[config.mk]
export PLATFORM = ihp-sg13g2
export DESIGN_NAME = col_pair_feeder_flat
export DESIGN_NICKNAME = d
export VERILOG_FILES = /design/src/rtl/col_feeder_pkg.sv /design/src/rtl/col_pair_feeder_if.sv /design/src/rtl/col_result_fifo.sv /design/src/rtl/col_pair_feeder.sv /design/src/flat_wrapper.sv
export SDC_FILE = /design/constraint.sdc
export NUM_CORES = 1
export LEC_CHECK = 0
export BUFFER_PORTS_ARGS = -buffer_cell sg13g2_buf_2
export CORE_MARGIN = 20
export CORE_UTILIZATION = 25
export CTS_CLUSTER_SIZE = 4
export DETAILED_ROUTE_END_ITERATION = 8
export SLEW_MARGIN = 0
export SYNTH_ARGS = -nofsm -noshare
export SYNTH_HDL_FRONTEND = slang
export SYNTH_HIERARCHICAL = 1
export SYNTH_SLANG_ARGS = --single-unit
[constraint.sdc]
create_clock -name clk -period 2.6 [get_ports clk]
set_input_delay 0.52 -clock clk [delete_from_list [all_inputs] [get_ports clk]]
set_output_delay 0.52 -clock clk [all_outputs]
set_load 0.005 [all_outputs]
[src/rtl/col_feeder_pkg.sv]
// Shared constants and types for the column-pair operand feeder.
// Build option FEEDER_TAG_EN adds a 4-bit sequence tag to every result.
package col_feeder_pkg;

  localparam int WORD_W        = 32;
  localparam int COL_W         = 256;
  localparam int RES_W         = 10;
  localparam int DUT_LAT       = 1;
  localparam int FIFO_DEPTH    = 4;
  localparam int BEATS_PER_COL = COL_W / WORD_W;
  localparam int TAG_W         = 4;

`ifdef FEEDER_TAG_EN
  localparam int TAG_EXT = TAG_W;
`else
  localparam int TAG_EXT = 0;
`endif

  typedef enum logic [1:0] {
    LOAD0 = 2'd0,
    LOAD1 = 2'd1,
    ISSUE = 2'd2
  } feeder_state_e;

endpackage

[src/rtl/col_pair_feeder_if.sv]
// Word-in / result-out stream bundle of the column-pair feeder.
// MW is RES_W, or RES_W+TAG_W when FEEDER_TAG_EN is defined.
interface col_pair_feeder_if #(
  parameter int WORD_W = col_feeder_pkg::WORD_W,
  parameter int MW     = col_feeder_pkg::RES_W + col_feeder_pkg::TAG_EXT
);
  // Both streams: a beat transfers on a rising edge where valid && ready; the
  // source holds data stable while valid is high and ready is low, and valid
  // never depends combinationally on ready.
  logic              s_valid;
  logic              s_ready;
  logic [WORD_W-1:0] s_data;
  logic              m_valid;
  logic              m_ready;
  logic [MW-1:0]     m_data;

  modport master (
    output s_valid, s_data, m_ready,
    input  s_ready, m_valid, m_data
  );

  modport slave (
    input  s_valid, s_data, m_ready,
    output s_ready, m_valid, m_data
  );
endinterface

[src/rtl/col_result_fifo.sv]
// Synchronous show-ahead FIFO holding compute-unit results.
// DEPTH must be a power of two so the pointers wrap naturally.
module col_result_fifo #(
  parameter  int WIDTH = 10,
  parameter  int DEPTH = 4,
  localparam int CW    = $clog2(DEPTH) + 1
) (
  input  logic             clk,
  input  logic             rst_n,
  input  logic             push,
  input  logic [WIDTH-1:0] push_data,
  input  logic             pop,
  output logic [WIDTH-1:0] pop_data,
  output logic [CW-1:0]    count,
  output logic             empty,
  output logic             full
);
  localparam int AW = (DEPTH > 1) ? $clog2(DEPTH) : 1;

  logic [WIDTH-1:0] mem [DEPTH];
  logic [AW-1:0]    wr_ptr;
  logic [AW-1:0]    rd_ptr;
  logic             do_pop;

  assign do_pop   = pop && !empty;
  assign empty    = (count == '0);
  assign full     = (count == CW'(DEPTH));
  assign pop_data = mem[rd_ptr];

  always_ff @(posedge clk) begin
    if (push) mem[wr_ptr] <= push_data;
  end

  always_ff @(posedge clk or negedge rst_n) begin
    if (!rst_n) begin
      wr_ptr <= '0;
      rd_ptr <= '0;
      count  <= '0;
    end else begin
      if (push)   wr_ptr <= wr_ptr + AW'(1);
      if (do_pop) rd_ptr <= rd_ptr + AW'(1);
      case ({push, do_pop})
        2'b10:   count <= count + CW'(1);
        2'b01:   count <= count - CW'(1);
        default: ;
      endcase
    end
  end

  // The feeder's credit scheme must make this unreachable.
  a_no_overflow: assert property (@(posedge clk) disable iff (!rst_n) !(push && full));

endmodule

[src/rtl/col_pair_feeder.sv]
// Assembles col0/col1 from a word stream, issues them to the column compute unit,
// tracks its latency and buffers results. FEEDER_TAG_EN prepends a sequence tag.
module col_pair_feeder #(
  parameter int WORD_W     = col_feeder_pkg::WORD_W,
  parameter int COL_W      = col_feeder_pkg::COL_W,
  parameter int RES_W      = col_feeder_pkg::RES_W,
  parameter int DUT_LAT    = col_feeder_pkg::DUT_LAT,
  parameter int FIFO_DEPTH = col_feeder_pkg::FIFO_DEPTH
) (
  input  logic             clk,
  input  logic             rst_n,
  col_pair_feeder_if.slave bus,
  output logic [COL_W-1:0] in_col0,
  output logic [COL_W-1:0] in_col1,
  input  logic [RES_W-1:0] comp_out,
  output logic             busy,
  output logic [1:0]       dbg_state
);
  import col_feeder_pkg::*;

  localparam int BEATS = COL_W / WORD_W;
  localparam int BW    = (BEATS > 1) ? $clog2(BEATS) : 1;
  localparam int CW    = $clog2(FIFO_DEPTH) + 1;
  localparam int MW    = RES_W + TAG_EXT;

  localparam logic [1:0] ST_LOAD0 = LOAD0;
  localparam logic [1:0] ST_LOAD1 = LOAD1;
  localparam logic [1:0] ST_ISSUE = ISSUE;

  logic [1:0]         state;
  logic [BW-1:0]      beat;
  logic               rdy_q;
  logic [COL_W-1:0]   sh0;
  logic [COL_W-1:0]   sh1;
  logic [DUT_LAT-1:0] vline;
  logic [CW-1:0]      inflight;
  logic [CW-1:0]      fifo_count;
  logic               fifo_empty;
  logic               fifo_full;
  logic               accept;
  logic               issue;
  logic               capture;
  logic               pop;
  logic [MW-1:0]      push_data;
  logic [MW-1:0]      head;

  // rdy_q keeps s_ready low for the first cycle out of reset.
  assign bus.s_ready = rdy_q && (state != ST_ISSUE);
  assign accept      = bus.s_valid && bus.s_ready;
  assign capture     = vline[DUT_LAT-1];

  always_comb begin
    inflight = '0;
    for (int i = 0; i < DUT_LAT; i++) inflight = inflight + CW'(vline[i]);
  end

  // Credit = FIFO_DEPTH - (buffered + in flight); every issued op has a reserved slot.
  assign issue = (state == ST_ISSUE) && ((fifo_count + inflight) < CW'(FIFO_DEPTH)) && !fifo_full;

  always_ff @(posedge clk or negedge rst_n) begin
    if (!rst_n) begin
      state   <= ST_LOAD0;
      beat    <= '0;
      rdy_q   <= 1'b0;
      sh0     <= '0;
      sh1     <= '0;
      in_col0 <= '0;
      in_col1 <= '0;
      vline   <= '0;
    end else begin
      rdy_q <= 1'b1;
      vline <= (vline << 1) | DUT_LAT'(issue);
      if (accept) begin
        for (int k = 0; k < BEATS; k++) begin
          if (beat == BW'(k)) begin
            if (state == ST_LOAD0) sh0[k*WORD_W +: WORD_W] <= bus.s_data;
            else                   sh1[k*WORD_W +: WORD_W] <= bus.s_data;
          end
        end
        if (beat == BW'(BEATS - 1)) begin
          beat  <= '0;
          state <= (state == ST_LOAD0) ? ST_LOAD1 : ST_ISSUE;
        end else begin
          beat <= beat + BW'(1);
        end
      end
      if (issue) begin
        in_col0 <= sh0;
        in_col1 <= sh1;
        state   <= ST_LOAD0;
      end
    end
  end

`ifdef FEEDER_TAG_EN
  logic [TAG_W-1:0] tag_cnt;
  logic [TAG_W-1:0] tag_line [DUT_LAT];

  // The tag shifts alongside the valid line so it reaches the FIFO with its result.
  always_ff @(posedge clk or negedge rst_n) begin
    if (!rst_n) begin
      tag_cnt <= '0;
      for (int i = 0; i < DUT_LAT; i++) tag_line[i] <= '0;
    end else begin
      tag_line[0] <= tag_cnt;
      for (int i = 1; i < DUT_LAT; i++) tag_line[i] <= tag_line[i-1];
      if (issue) tag_cnt <= tag_cnt + TAG_W'(1);
    end
  end

  assign push_data = {tag_line[DUT_LAT-1], comp_out};
`else
  assign push_data = comp_out;
`endif

  col_result_fifo #(
    .WIDTH (MW),
    .DEPTH (FIFO_DEPTH)
  ) u_fifo (
    .clk       (clk),
    .rst_n     (rst_n),
    .push      (capture),
    .push_data (push_data),
    .pop       (pop),
    .pop_data  (head),
    .count     (fifo_count),
    .empty     (fifo_empty),
    .full      (fifo_full)
  );

  assign pop         = !fifo_empty && bus.m_ready;
  assign bus.m_valid = !fifo_empty;
  assign bus.m_data  = fifo_empty ? '0 : head;
  assign busy        = (state != ST_LOAD0) || (beat != '0) || (inflight != '0) || (fifo_count != '0);
  assign dbg_state   = state;

endmodule

[src/flat_wrapper.sv]
// flat-port wrapper written by rule: the top's interface ports become plain ports
module col_pair_feeder_flat import col_feeder_pkg::*;
#(
  parameter int WORD_W     = col_feeder_pkg::WORD_W,
  parameter int COL_W      = col_feeder_pkg::COL_W,
  parameter int RES_W      = col_feeder_pkg::RES_W,
  parameter int DUT_LAT    = col_feeder_pkg::DUT_LAT,
  parameter int FIFO_DEPTH = col_feeder_pkg::FIFO_DEPTH
)
  (clk, rst_n, in_col0, in_col1, comp_out, busy, dbg_state, bus_s_valid, bus_s_data, bus_m_ready, bus_s_ready, bus_m_valid, bus_m_data);
  col_pair_feeder_if #(.WORD_W(WORD_W), .MW((RES_W + TAG_EXT))) bus_i ();
  input  logic clk;
  input  logic rst_n;
  output logic [COL_W-1:0] in_col0;
  output logic [COL_W-1:0] in_col1;
  input  logic [RES_W-1:0] comp_out;
  output logic busy;
  output logic [1:0] dbg_state;
  input wire logic [$bits(bus_i.s_valid)-1:0] bus_s_valid;
  input wire logic [$bits(bus_i.s_data)-1:0] bus_s_data;
  input wire logic [$bits(bus_i.m_ready)-1:0] bus_m_ready;
  output wire logic [$bits(bus_i.s_ready)-1:0] bus_s_ready;
  output wire logic [$bits(bus_i.m_valid)-1:0] bus_m_valid;
  output wire logic [$bits(bus_i.m_data)-1:0] bus_m_data;
  assign bus_i.s_valid = bus_s_valid;
  assign bus_i.s_data = bus_s_data;
  assign bus_i.m_ready = bus_m_ready;
  assign bus_s_ready = bus_i.s_ready;
  assign bus_m_valid = bus_i.m_valid;
  assign bus_m_data = bus_i.m_data;
  col_pair_feeder #(.WORD_W(WORD_W), .COL_W(COL_W), .RES_W(RES_W), .DUT_LAT(DUT_LAT), .FIFO_DEPTH(FIFO_DEPTH)) u_core (.clk(clk), .rst_n(rst_n), .bus(bus_i), .in_col0(in_col0), .in_col1(in_col1), .comp_out(comp_out), .busy(busy), .dbg_state(dbg_state));
endmodule
==> metrics.yaml, run 1 <==
worst_setup_path:
  path_class: "reg -> out"
  crit_path_end_kind: "output port"
  cp-start-kind: "flip-flop"
  cpPeakStageDelay_ps: 350
  crit_family: "buffers and inverters"
  cpMostUsedCell: "buf_1"
  crit_chain: "buf_1, nor3_2, buf_1, nor2b_1, buf_2"
  critPathMaxFanout: 8
  cpMaxStageDelayCell: "nor3_2"
  required_ps: 2080
  crit_arrival_ps: 1550
  crit_buf_inv: 3
grt:
  grt_usage: 0.06613
  grt_max_degree: 17
  grt_pass1_wl_um: 253000
  grt.overflow.total: 0
  antenna_found_initial: 4
  grt_pass1_vias: 26300
timing:
  hold_ws_ps: 285.5
  worst_pin_slew_ps: 569.9
  finalSetupViolations: 0
  fmax_mhz: 483.9
  rsz0062_at_grt: "false"
  fin_tns_setup_ps: 0
  max_slew_margin: 0.7727
  hold_viol_final: 0
  finalMaxSlewViolations: 0
  post-route-period-util: 0.7948
  clock_skew_ps: 51.44
  drv_fanout: 1
  period_needed_ps: 2066
power:
  p_per_area_nw_per_um2: 625.2
  p_leak_nw: 13750
  max-vdd-ir-drop_mv: 9.444
job:
  maxCapViolCount: 0
finish:
  final_nets: 3701
  register_area_sq_um: 52810
  area_growth_pct: 30.79
  drive_gt1_frac: 0.2814
  fill_cells: 18080
  multi_input_area_sq_um: 20610
status:
  violations: "max-fanout violations"
  status: "complete, but fails checks"
routing:
  vias: 23380
  drt_iter0_drc: 843
  drt-pass1-iter-count: 5
  wl_per_cell_um: 50.10
  ant_nets: 0
  drt-total-wl_um: 185300
  drc: 0
  vias_per_cell: 6.320
place:
  hpwl_um: 139000
  gp_congestion: 0.5539
  port_buffers: 572
floorplanning:
  die-height_um: 593.8
  nWellTaps: 0
  core_area_sq_um: 303300
  dieArea_sq_um: 352600
  initial_core_util: 0.2528
  die_w_um: 593.8
  fp-row-count: 145
  ioPinCount: 573
worst_hold_path:
  min_path_type: "reg -> reg"
logic_synthesis:
  syn_area_sq_um: 76680
  synth.avg_cell_area_sq_um: 31.26
  synth_top_area_share: 0.6887
  synth-seq-cells: 1078
  synth_cell_types: 34
  yosysWarningCount: 5
  synthTopCellsByArea: "dfrbpq_1 (69%), mux2_1 (25%), buf_8 (1.9%)"
  synth_top_area_cell: "dfrbpq_1"
  seq_area_frac_synth: 0.6887
  netlist_instances: 2453
cts:
  clk_pin_slew_ps: 20
  clk_latency_ps: 470
  cts-root-buf: "buf_16"
  clockBufferDepth: 4
  cts_buffers: 351
  cts.sinks: 1078
  cts_tree: "built"
  h-tree-depth: 6
## synth_stat cells
| library cell | count |
|---|---|
| dfrbpq_1 | 1078 |
| mux2_1 | 1066 |
| buf_1 | 66 |
| buf_8 | 62 |
| buf_4 | 58 |
| nor2b_1 | 15 |
| buf_2 | 12 |
| mux4_1 | 10 |
| nor2_1 | 8 |
| buf_16 | 7 |
| nand2_1 | 7 |
| inv_1 | 6 |
| xnor2_1 | 6 |
| nand3_1 | 5 |
| nor3_1 | 5 |
| o21ai_1 | 5 |
| and2_1 | 4 |
| nand2b_1 | 4 |
| a21oi_1 | 3 |
| nor3_2 | 3 |
| a221oi_1 | 2 |
| nand2_2 | 2 |
| nand3b_1 | 2 |
| nand4_1 | 2 |
| nor2_2 | 2 |
| nor4_1 | 2 |
| nor4_2 | 2 |
| tiehi | 2 |
| xor2_1 | 2 |
| inv_2 | 1 |
| nand2b_2 | 1 |
| nor2b_2 | 1 |
| or2_1 | 1 |
| or3_1 | 1 |
## sequential cells by signal, indices dropped and copies added (netlist names)
register / cells
u_core/in_col0: 256
u_core/in_col1: 256
u_core/sh0: 256
u_core/sh1: 256
u_core/u_fifo/mem: 40
u_core/beat: 3
u_core/u_fifo/count: 3
u_core/dbg_state: 2
u_core/u_fifo/rd_ptr: 2
u_core/u_fifo/wr_ptr: 2
u_core/capture: 1
u_core/rdy_q: 1
## final timing paths
| kind | cells after the start | startpoint | endpoint | slack, ps |
|---|---|---|---|---|
| max in group asynchronous | 6 | rst_n | u_core/sh1[160]$_DFFE_PN0P_ | 1210 |
| worst min-delay path | 1 | u_core/sh1[104]$_DFFE_PN0P_ | u_core/in_col1[104]$_DFFE_PN0P_ | 290 |
| worst max-delay path | 5 | u_core/u_fifo/count[1]$_DFFE_PN0P_ | bus_m_data[6] | 530 |
| min in group asynchronous | 3 | rst_n | u_core/in_col1[104]$_DFFE_PN0P_ | 700 |
| worst min register to register | 1 | u_core/sh1[104]$_DFFE_PN0P_ | u_core/in_col1[104]$_DFFE_PN0P_ | 290 |
| worst max register to register | 10 | u_core/u_fifo/count[0]$_DFFE_PN0P_ | u_core/in_col0[151]$_DFFE_PN0P_ | 570 |
## metal layers
layer   routed length [um]  global-route usage
Metal5                  57                   0
Metal4                1885           0.0006510
Metal2               87140              0.1385
Metal3               96240              0.1259
## worst reg2reg max path: stages, from the launching register on
cell,delay (ps)
dfrbpq_1,180
buf_1,160
nand3_1,110
xor2_1,130
nand2_1,110
buf_8,130
buf_1,170
buf_1,190
buf_1,230
buf_1,250
mux2_1,220
## power breakdown
part	total (mW)	switching [mW]	internal (mW)
Combinational	3.98	1.44	2.54
Clock	29.4	7.53	21.9
Sequential	29.3	1.82	27.5
Total	62.7	10.8	51.9
## placed cells by master, fill, tap and decap left out, drive strengths merged, types with 5 or more instances in the layout
master	n
inv	8
tiehi	41
nand3	5
nor2b	16
mux4	10
dfrbpq	1078
nand2b	5
mux2	1066
nand2	9
nor3	8
nor2	10
buf	1408
xnor2	6
o21ai	5
## cell type report
| cell class | count | area share |
|---|---|---|
| flip-flops and latches | 1078 | 0.5266 |
| multi-input cells | 1161 | 0.2055 |
| clock buffers | 393 | 0.1778 |
| repair buffers | 1015 | 0.08655 |
| tie cells | 41 | 0.002967 |
| inverters | 7 | 0.0003980 |
| diodes | 3 | 0.0001628 |
| clock inverters | 1 | 0.00007237 |
## repair_timing
action,CTS,global route
setup buffers,0,0
endpoints found under the hold margin,0,0
hold buffers,0,0
gates resized for setup,0,1
setup endpoints to repair,0,8
## through the flow
stage	std cells	utilization	area [sq um]	power, mW	setup WS, ps
2_1_floorplan	2492	-	76960	31.16	1179
3_3_place_gp	3301	0.2717	82420	33.36	441.9
3_5_place_dp	3302	0.2717	82430	33.44	445.1
4_1_cts	3696	0.3305	100300	62.91	98.19
5_1_grt	3696	0.3306	100300	64.32	214.0
6_report	3699	0.3306	100300	62.70	533.6
## cell families after synthesis
kind of cell / share of synthesized area
DFF: 0.6887
and+or+nand+nor: 0.008637
muxes: 0.2572
AOI/OAI and AO/OA: 0.001325
other: 0.0001893
buffers and inverters: 0.04238
xor gates and xnor gates: 0.001514
Note: power is estimated with default switching activity, not from simulation.
==> run 2: changes to the inputs <==
--- a/config.mk
+++ b/config.mk
@@ -5,6 +5,7 @@
 export SDC_FILE = /design/constraint.sdc
 export NUM_CORES = 1
 export LEC_CHECK = 0
+export ABC_AREA = 1
 export BUFFER_PORTS_ARGS = -buffer_cell sg13g2_buf_2
 export CORE_MARGIN = 20
 export CORE_UTILIZATION = 25
==> constraint.sdc (replaced) <==
create_clock -name clk -period 1.79 [get_ports clk]
set_input_delay 0.358 -clock clk [delete_from_list [all_inputs] [get_ports clk]]
set_output_delay 0.358 -clock clk [all_outputs]
set_load 0.005 [all_outputs]
==> metrics.yaml, run 2 <==
status:
  status: "complete, but fails checks"
  violations: "max-fanout violations"
floorplanning:
  ioPinCount: 573
  initial_core_util: 0.2516
  die_w_um: 614.3
  die-height_um: 614.3
  fp-row-count: 151
  core_area_sq_um: 327700
  nWellTaps: 0
  dieArea_sq_um: 377300
routing:
  vias: 35850
  drc: 0
  wl_metal2_um: 113600
  vias_per_cell: 6.063
  dr_wl_metal3_um: 106700
  wl_metal4_um: 8035
  drt-total-wl_um: 228400
  wl_per_cell_um: 38.62
  highest_layer: "Metal5"
  drt-pass1-iter-count: 5
  drt_iter0_drc: 2024
  ant_nets: 0
timing:
  drv_fanout: 1
  fmax_mhz: 613.8
  fin_tns_setup_ps: 0
  hold_ws_ps: 163.2
  max_slew_margin: 0.7898
  hold_viol_final: 0
  rsz0062_at_grt: "true"
  finalMaxSlewViolations: 0
  finalSetupViolations: 0
  period_needed_ps: 1629
  post-route-period-util: 0.9101
  worst_pin_slew_ps: 527.0
  clock_skew_ps: 39.27
  timing.final.ws_setup_ps: 160.8
cts:
  cts_buffers: 351
  cts-root-buf: "buf_16"
  clk_latency_ps: 460
  cts.sinks: 1078
  clk_pin_slew_ps: 20
  clockBufferDepth: 4
  h-tree-depth: 6
  cts_tree: "built"
logic_synthesis:
  netlist_instances: 4462
  synthTopCellsByArea: "dfrbpq_1 (64%), o21ai_1 (9.3%), nand2_1 (7.7%)"
  synth.avg_cell_area_sq_um: 18.48
  ys.flop_type: "dfrbpq_1"
  syn_area_sq_um: 82450
  synth_common_cells: "dfrbpq_1 (1,078), nand2_1 (876), o21ai_1 (844)"
  synth_top_area_share: 0.6405
  yosysWarningCount: 5
  synth_cell_types: 29
  yosysMostFrequentCell: "dfrbpq_1"
  synth-seq-cells: 1078
  synth_top_area_cell: "dfrbpq_1"
  seq_area_frac_synth: 0.6405
power:
  p_sw_mw: 25.34
  p_int_mw: 84.63
  p_seq_frac: 0.456
  combPwrFrac: 0.154
  p_per_area_nw_per_um2: 1015
  max-vdd-ir-drop_mv: 32.73
  clockPowerShare: 0.390
  swShare: 0.2304
  p_leak_nw: 14680
worst_hold_path:
  min_path_type: "in -> reg"
  holdPathEnd: "u_core/u_fifo/mem[2][4]$_DFFE_PP_"
  hold_path_depth: 3
  min_from: "comp_out[4]"
worst_setup_path:
  critPathMaxFanout: 7
  crit_path_end_kind: "output port"
  cp-start-kind: "flip-flop"
  ff2ff_path_depth: 11
  crit_arrival_ps: 1270
  required_ps: 1430
  r2r-end: "u_core/in_col1[19]$_DFFE_PN0P_"
  r2r-start: "u_core/u_fifo/count[0]$_DFFE_PN0P_"
  path_class: "reg -> out"
  ff2ff_setup_slack_ps: 220
  crit_start: "u_core/u_fifo/rd_ptr[0]$_DFFE_PN0P_"
grt:
  grt.overflow.total: 0
  grt_pass1_wl_um: 318700
  grt_usage: 0.07577
  grt_max_degree: 17
  grt_pass1_vias: 36520
  antenna_found_initial: 2
finish:
  final_cell_mix: "dfrbpq_1 (1,074), nand2_1 (873), o21ai_1 (844), buf_2 (702), inv_1 (566)"
  area_growth_pct: 31.49
  post-route-util: 0.3308
  final_nets: 5914
  drive_gt1_frac: 0.2611
  final_common_cell: "dfrbpq_1"
  final_area_sq_um: 108400
place:
  dpl_cell_area_sq_um: 90170
  gp_congestion: 0.5383
  hpwl_um: 172300
  place_worst_setup_slack_ps: -219.4
  port_buffers: 572
job:
  maxCapViolCount: 0
==> run 2: worst max-delay path, cell delays in order, from the launching register on <==
cell      delay (ps)
dfrbpq_2         230
buf_8            110
buf_1             80
a21oi_2           60
a22oi_1          120
nor2b_2          140
buf_2             80
==> run 2: area by class of cell <==
| class | instances | area [sq um] |
|---|---|---|
| Clock inverter | 1 | 7.258 |
| Multi-Input combinational cell | 2492 | 21990 |
| Antenna cell | 4 | 21.77 |
| Sequential cell | 1078 | 52820 |
| Timing Repair Buffer | 1323 | 12240 |
| Fill cell | 20390 | 219300 |
| Inverter | 581 | 3208 |
| Tie cell | 41 | 297.6 |
| Clock buffer | 393 | 17830 |
==> run 2: repair_timing <==
item,in CTS,in global routing
hold buffers,0,1
hold endpoints to repair,0,1
setup buffers,0,7
gates resized for setup,23,47
endpoints found under the setup margin,45,118
pin swaps,0,5
cloned,0,0
==> run 2: logic make-up after synthesis <==
logic type                synth area share
other                            0.0001761
DFF                                 0.6405
and+or+nand+nor                     0.1681
buffers and inverters              0.09353
xor gates and xnor gates          0.001056
AOI/OAI and AO/OA                  0.09660
==> run 2: how the worst max path moves through the flow <==
stage / to / slack [ps] / cells after the start
5_1_grt: bus_m_data[5] / -80 / 5
4_1_cts: bus_m_data[1] / 0.2 / 6
3_3_place_gp: u_core/sh0[78]$_DFFE_PN0P_ / -240 / 7
6_report: bus_m_data[1] / 160 / 6
2_1_floorplan: u_core/sh0[58]$_DFFE_PN0P_ / 600 / 11
3_5_place_dp: u_core/sh0[86]$_DFFE_PN0P_ / -220 / 7
==> run 2: power by group through the flow <==
stage | combinational (mW) | clock (mW) | sequential [mW]
floorplan | 9.10 | 0 | 48.6
global placement | 16.1 | 0 | 50.1
detailed placement | 16.5 | 0 | 50.2
CTS | 16.8 | 43.1 | 50.1
global route | 18.9 | 44.3 | 50.8
finish | 16.9 | 42.9 | 50.2
==> run 2: through the flow <==
stage / power [mW] / instances
final: 110.0 / 5913
after global routing: 114.0 / 5909
after CTS: 110.0 / 5901
after detailed placement: 66.65 / 5507
after global placement: 66.15 / 5504
after floorplan: 57.71 / 4501
==> run 2: layer usage <==
layer   vias to the layer above  global-route usage
Metal4                        4            0.002129
Metal3                      873              0.1286
Metal1                    17830                   -
Metal2                    17150              0.1766
Metal5                        -                   0
==> run 3: changes to the inputs <==
--- a/config.mk
+++ b/config.mk
@@ -11,6 +11,7 @@
 export CORE_UTILIZATION = 25
 export CTS_CLUSTER_SIZE = 4
 export DETAILED_ROUTE_END_ITERATION = 8
+export REMOVE_ABC_BUFFERS = 1
 export SLEW_MARGIN = 0
 export SYNTH_ARGS = -nofsm -noshare
 export SYNTH_HDL_FRONTEND = slang
==> metrics.yaml, run 3 (same netlist as run 2, synthesis figures left out) <==
status:
  status: "complete, but fails checks"
  violations: "max-fanout violations"
cts:
  clk_pin_slew_ps: 20
  cts_buffers: 351
  cts-root-buf: "buf_16"
  h-tree-depth: 6
  clk_latency_ps: 450
  cts.sinks: 1078
  clockBufferDepth: 4
  cts_tree: "built"
routing:
  vias: 35620
  drc: 0
  vias_per_cell: 6.057
  dr_wl_metal3_um: 96250
  wl_per_cell_um: 37.34
  drt_iter0_drc: 1995
  drt-total-wl_um: 219500
  highest_layer: "Metal4"
  ant_nets: 0
  drt-pass1-iter-count: 6
  wl_metal4_um: 5318
  wl_metal2_um: 118000
grt:
  antenna_found_initial: 5
  grt_usage: 0.07286
  grt_pass1_vias: 36470
  grt_pass1_wl_um: 310400
  grt_max_degree: 17
  grt.overflow.total: 0
timing:
  finalSetupViolations: 0
  post-route-period-util: 0.8786
  fmax_mhz: 635.9
  finalMaxSlewViolations: 0
  timing.final.ws_setup_ps: 217.4
  drv_fanout: 1
  hold_viol_final: 0
  hold_ws_ps: 174.2
  fin_tns_setup_ps: 0
  worst_pin_slew_ps: 360.7
  clock_skew_ps: 17.84
  max_slew_margin: 0.8561
  period_needed_ps: 1573
worst_setup_path:
  cpMaxStageDelayCell: "dfrbpq_2"
  crit_arrival_ps: 1860
  crit_chain: "nor2_2, inv_1, nor2_2, nor2_1, nand2_1, buf_8, buf_4, buf_1, buf_1, nand2_1, o21ai_1"
  cpPeakStageDelay_ps: 210
  critPathMaxFanout: 8
  crit_path_end_kind: "flip-flop"
  cp-start-kind: "flip-flop"
  path_class: "reg -> reg"
  required_ps: 2080
finish:
  post-route-util: 0.3291
  final_common_cell: "dfrbpq_1"
  diodes: 0
  final_cell_mix: "dfrbpq_1 (1,071), nand2_1 (875), o21ai_1 (844), buf_2 (698), inv_1 (566)"
  final_nets: 5885
  fin_cells: 5880
  drive_gt1_frac: 0.2578
  area_growth_pct: 30.81
  final_area_sq_um: 107900
floorplanning:
  initial_core_util: 0.2516
  dieArea_sq_um: 377300
  nWellTaps: 0
  die-height_um: 614.3
  fp-row-count: 151
  die_w_um: 614.3
  core_area_sq_um: 327700
  ioPinCount: 573
power:
  p_total_mw: 109.7
  max-vdd-ir-drop_mv: 19.61
  p_per_area_nw_per_um2: 1017
  p_leak_nw: 14680
place:
  gp_congestion: 0.5176
  dpl_cell_area_sq_um: 89660
  place_worst_setup_slack_ps: -175.7
  dp_cells: 5467
  hpwl_um: 166200
  port_buffers: 572
job:
  maxCapViolCount: 0
worst_hold_path:
  min_path_type: "in -> reg"
==> run 3: cell types whose count changed in the layout (fill, tap and decap cells not counted), moves of 3 or more <==
| cell | previous run | this run |
|---|---|---|
| antennanp | 4 | 0 |
| nor2b_1 | 4 | 10 |
| dfrbpq_2 | 4 | 7 |
| buf_1 | 515 | 502 |
| dfrbpq_1 | 1074 | 1071 |
| buf_8 | 52 | 36 |
| buf_2 | 702 | 698 |
| nor2b_2 | 9 | 3 |
| dlygate4sd3_1 | 1 | 5 |
==> run 3: path summary, 6_finish.rpt <==
path                                                         start                           endpoint  slack [ps]  cells after the start
worst max-delay path            u_core/u_fifo/count[0]$_DFFE_PN0P_     u_core/in_col0[50]$_DFFE_PN0P_         220                     11
worst min-delay path                                   comp_out[3]  u_core/u_fifo/mem[0][3]$_DFFE_PP_         170                      3
worst max register to register  u_core/u_fifo/count[0]$_DFFE_PN0P_     u_core/in_col0[50]$_DFFE_PN0P_         220                     11
worst min register to register      u_core/in_col1[15]$_DFFE_PN0P_     u_core/in_col1[15]$_DFFE_PN0P_         280                      2
max in group asynchronous                                    rst_n        u_core/sh0[150]$_DFFE_PN0P_         800                      4
min in group asynchronous                                    rst_n     u_core/in_col0[22]$_DFFE_PN0P_         290                      1
==> run 3: layout make-up <==
type                       instances  area, sq um
clock buffer                     393        17830
clock inverter                     1        7.258
fill                           20540       219800
inverter                         581         3204
multi-input combinational       2492        21950
sequential                      1078        52820
tie                               41        297.6
timing repair buffer            1294        11740
==> run 3: timing repair <==
action,in CTS,in global routing
setup buffers,2,12
pin swaps,2,6
resized for setup,16,25
hold buffers,5,0
endpoints found under the hold margin,14,0
endpoints found under the setup margin,25,157
==> run 3: worst max-delay path: cells and delay by family (launching register included) <==
kind                   cells  cell delay [ps]
flip-flops                 1              210
AO/OA/AOI/OAI              1               60
buffers and inverters      5              700
AND/OR/NAND/NOR            5              450
==> run 3: layer usage <==
layer	GRT usage	vias up
Metal1	-	17780
Metal2	0.1813	17150
Metal3	0.1154	690
Metal4	0.0007672	0
Metal5	0	-
==> run 3: power by group <==
group | switching [mW] | internal (mW)
logic | 10.1 | 6.63
clock network | 11.1 | 31.8
registers | 4.08 | 46.0
total | 25.3 | 84.4
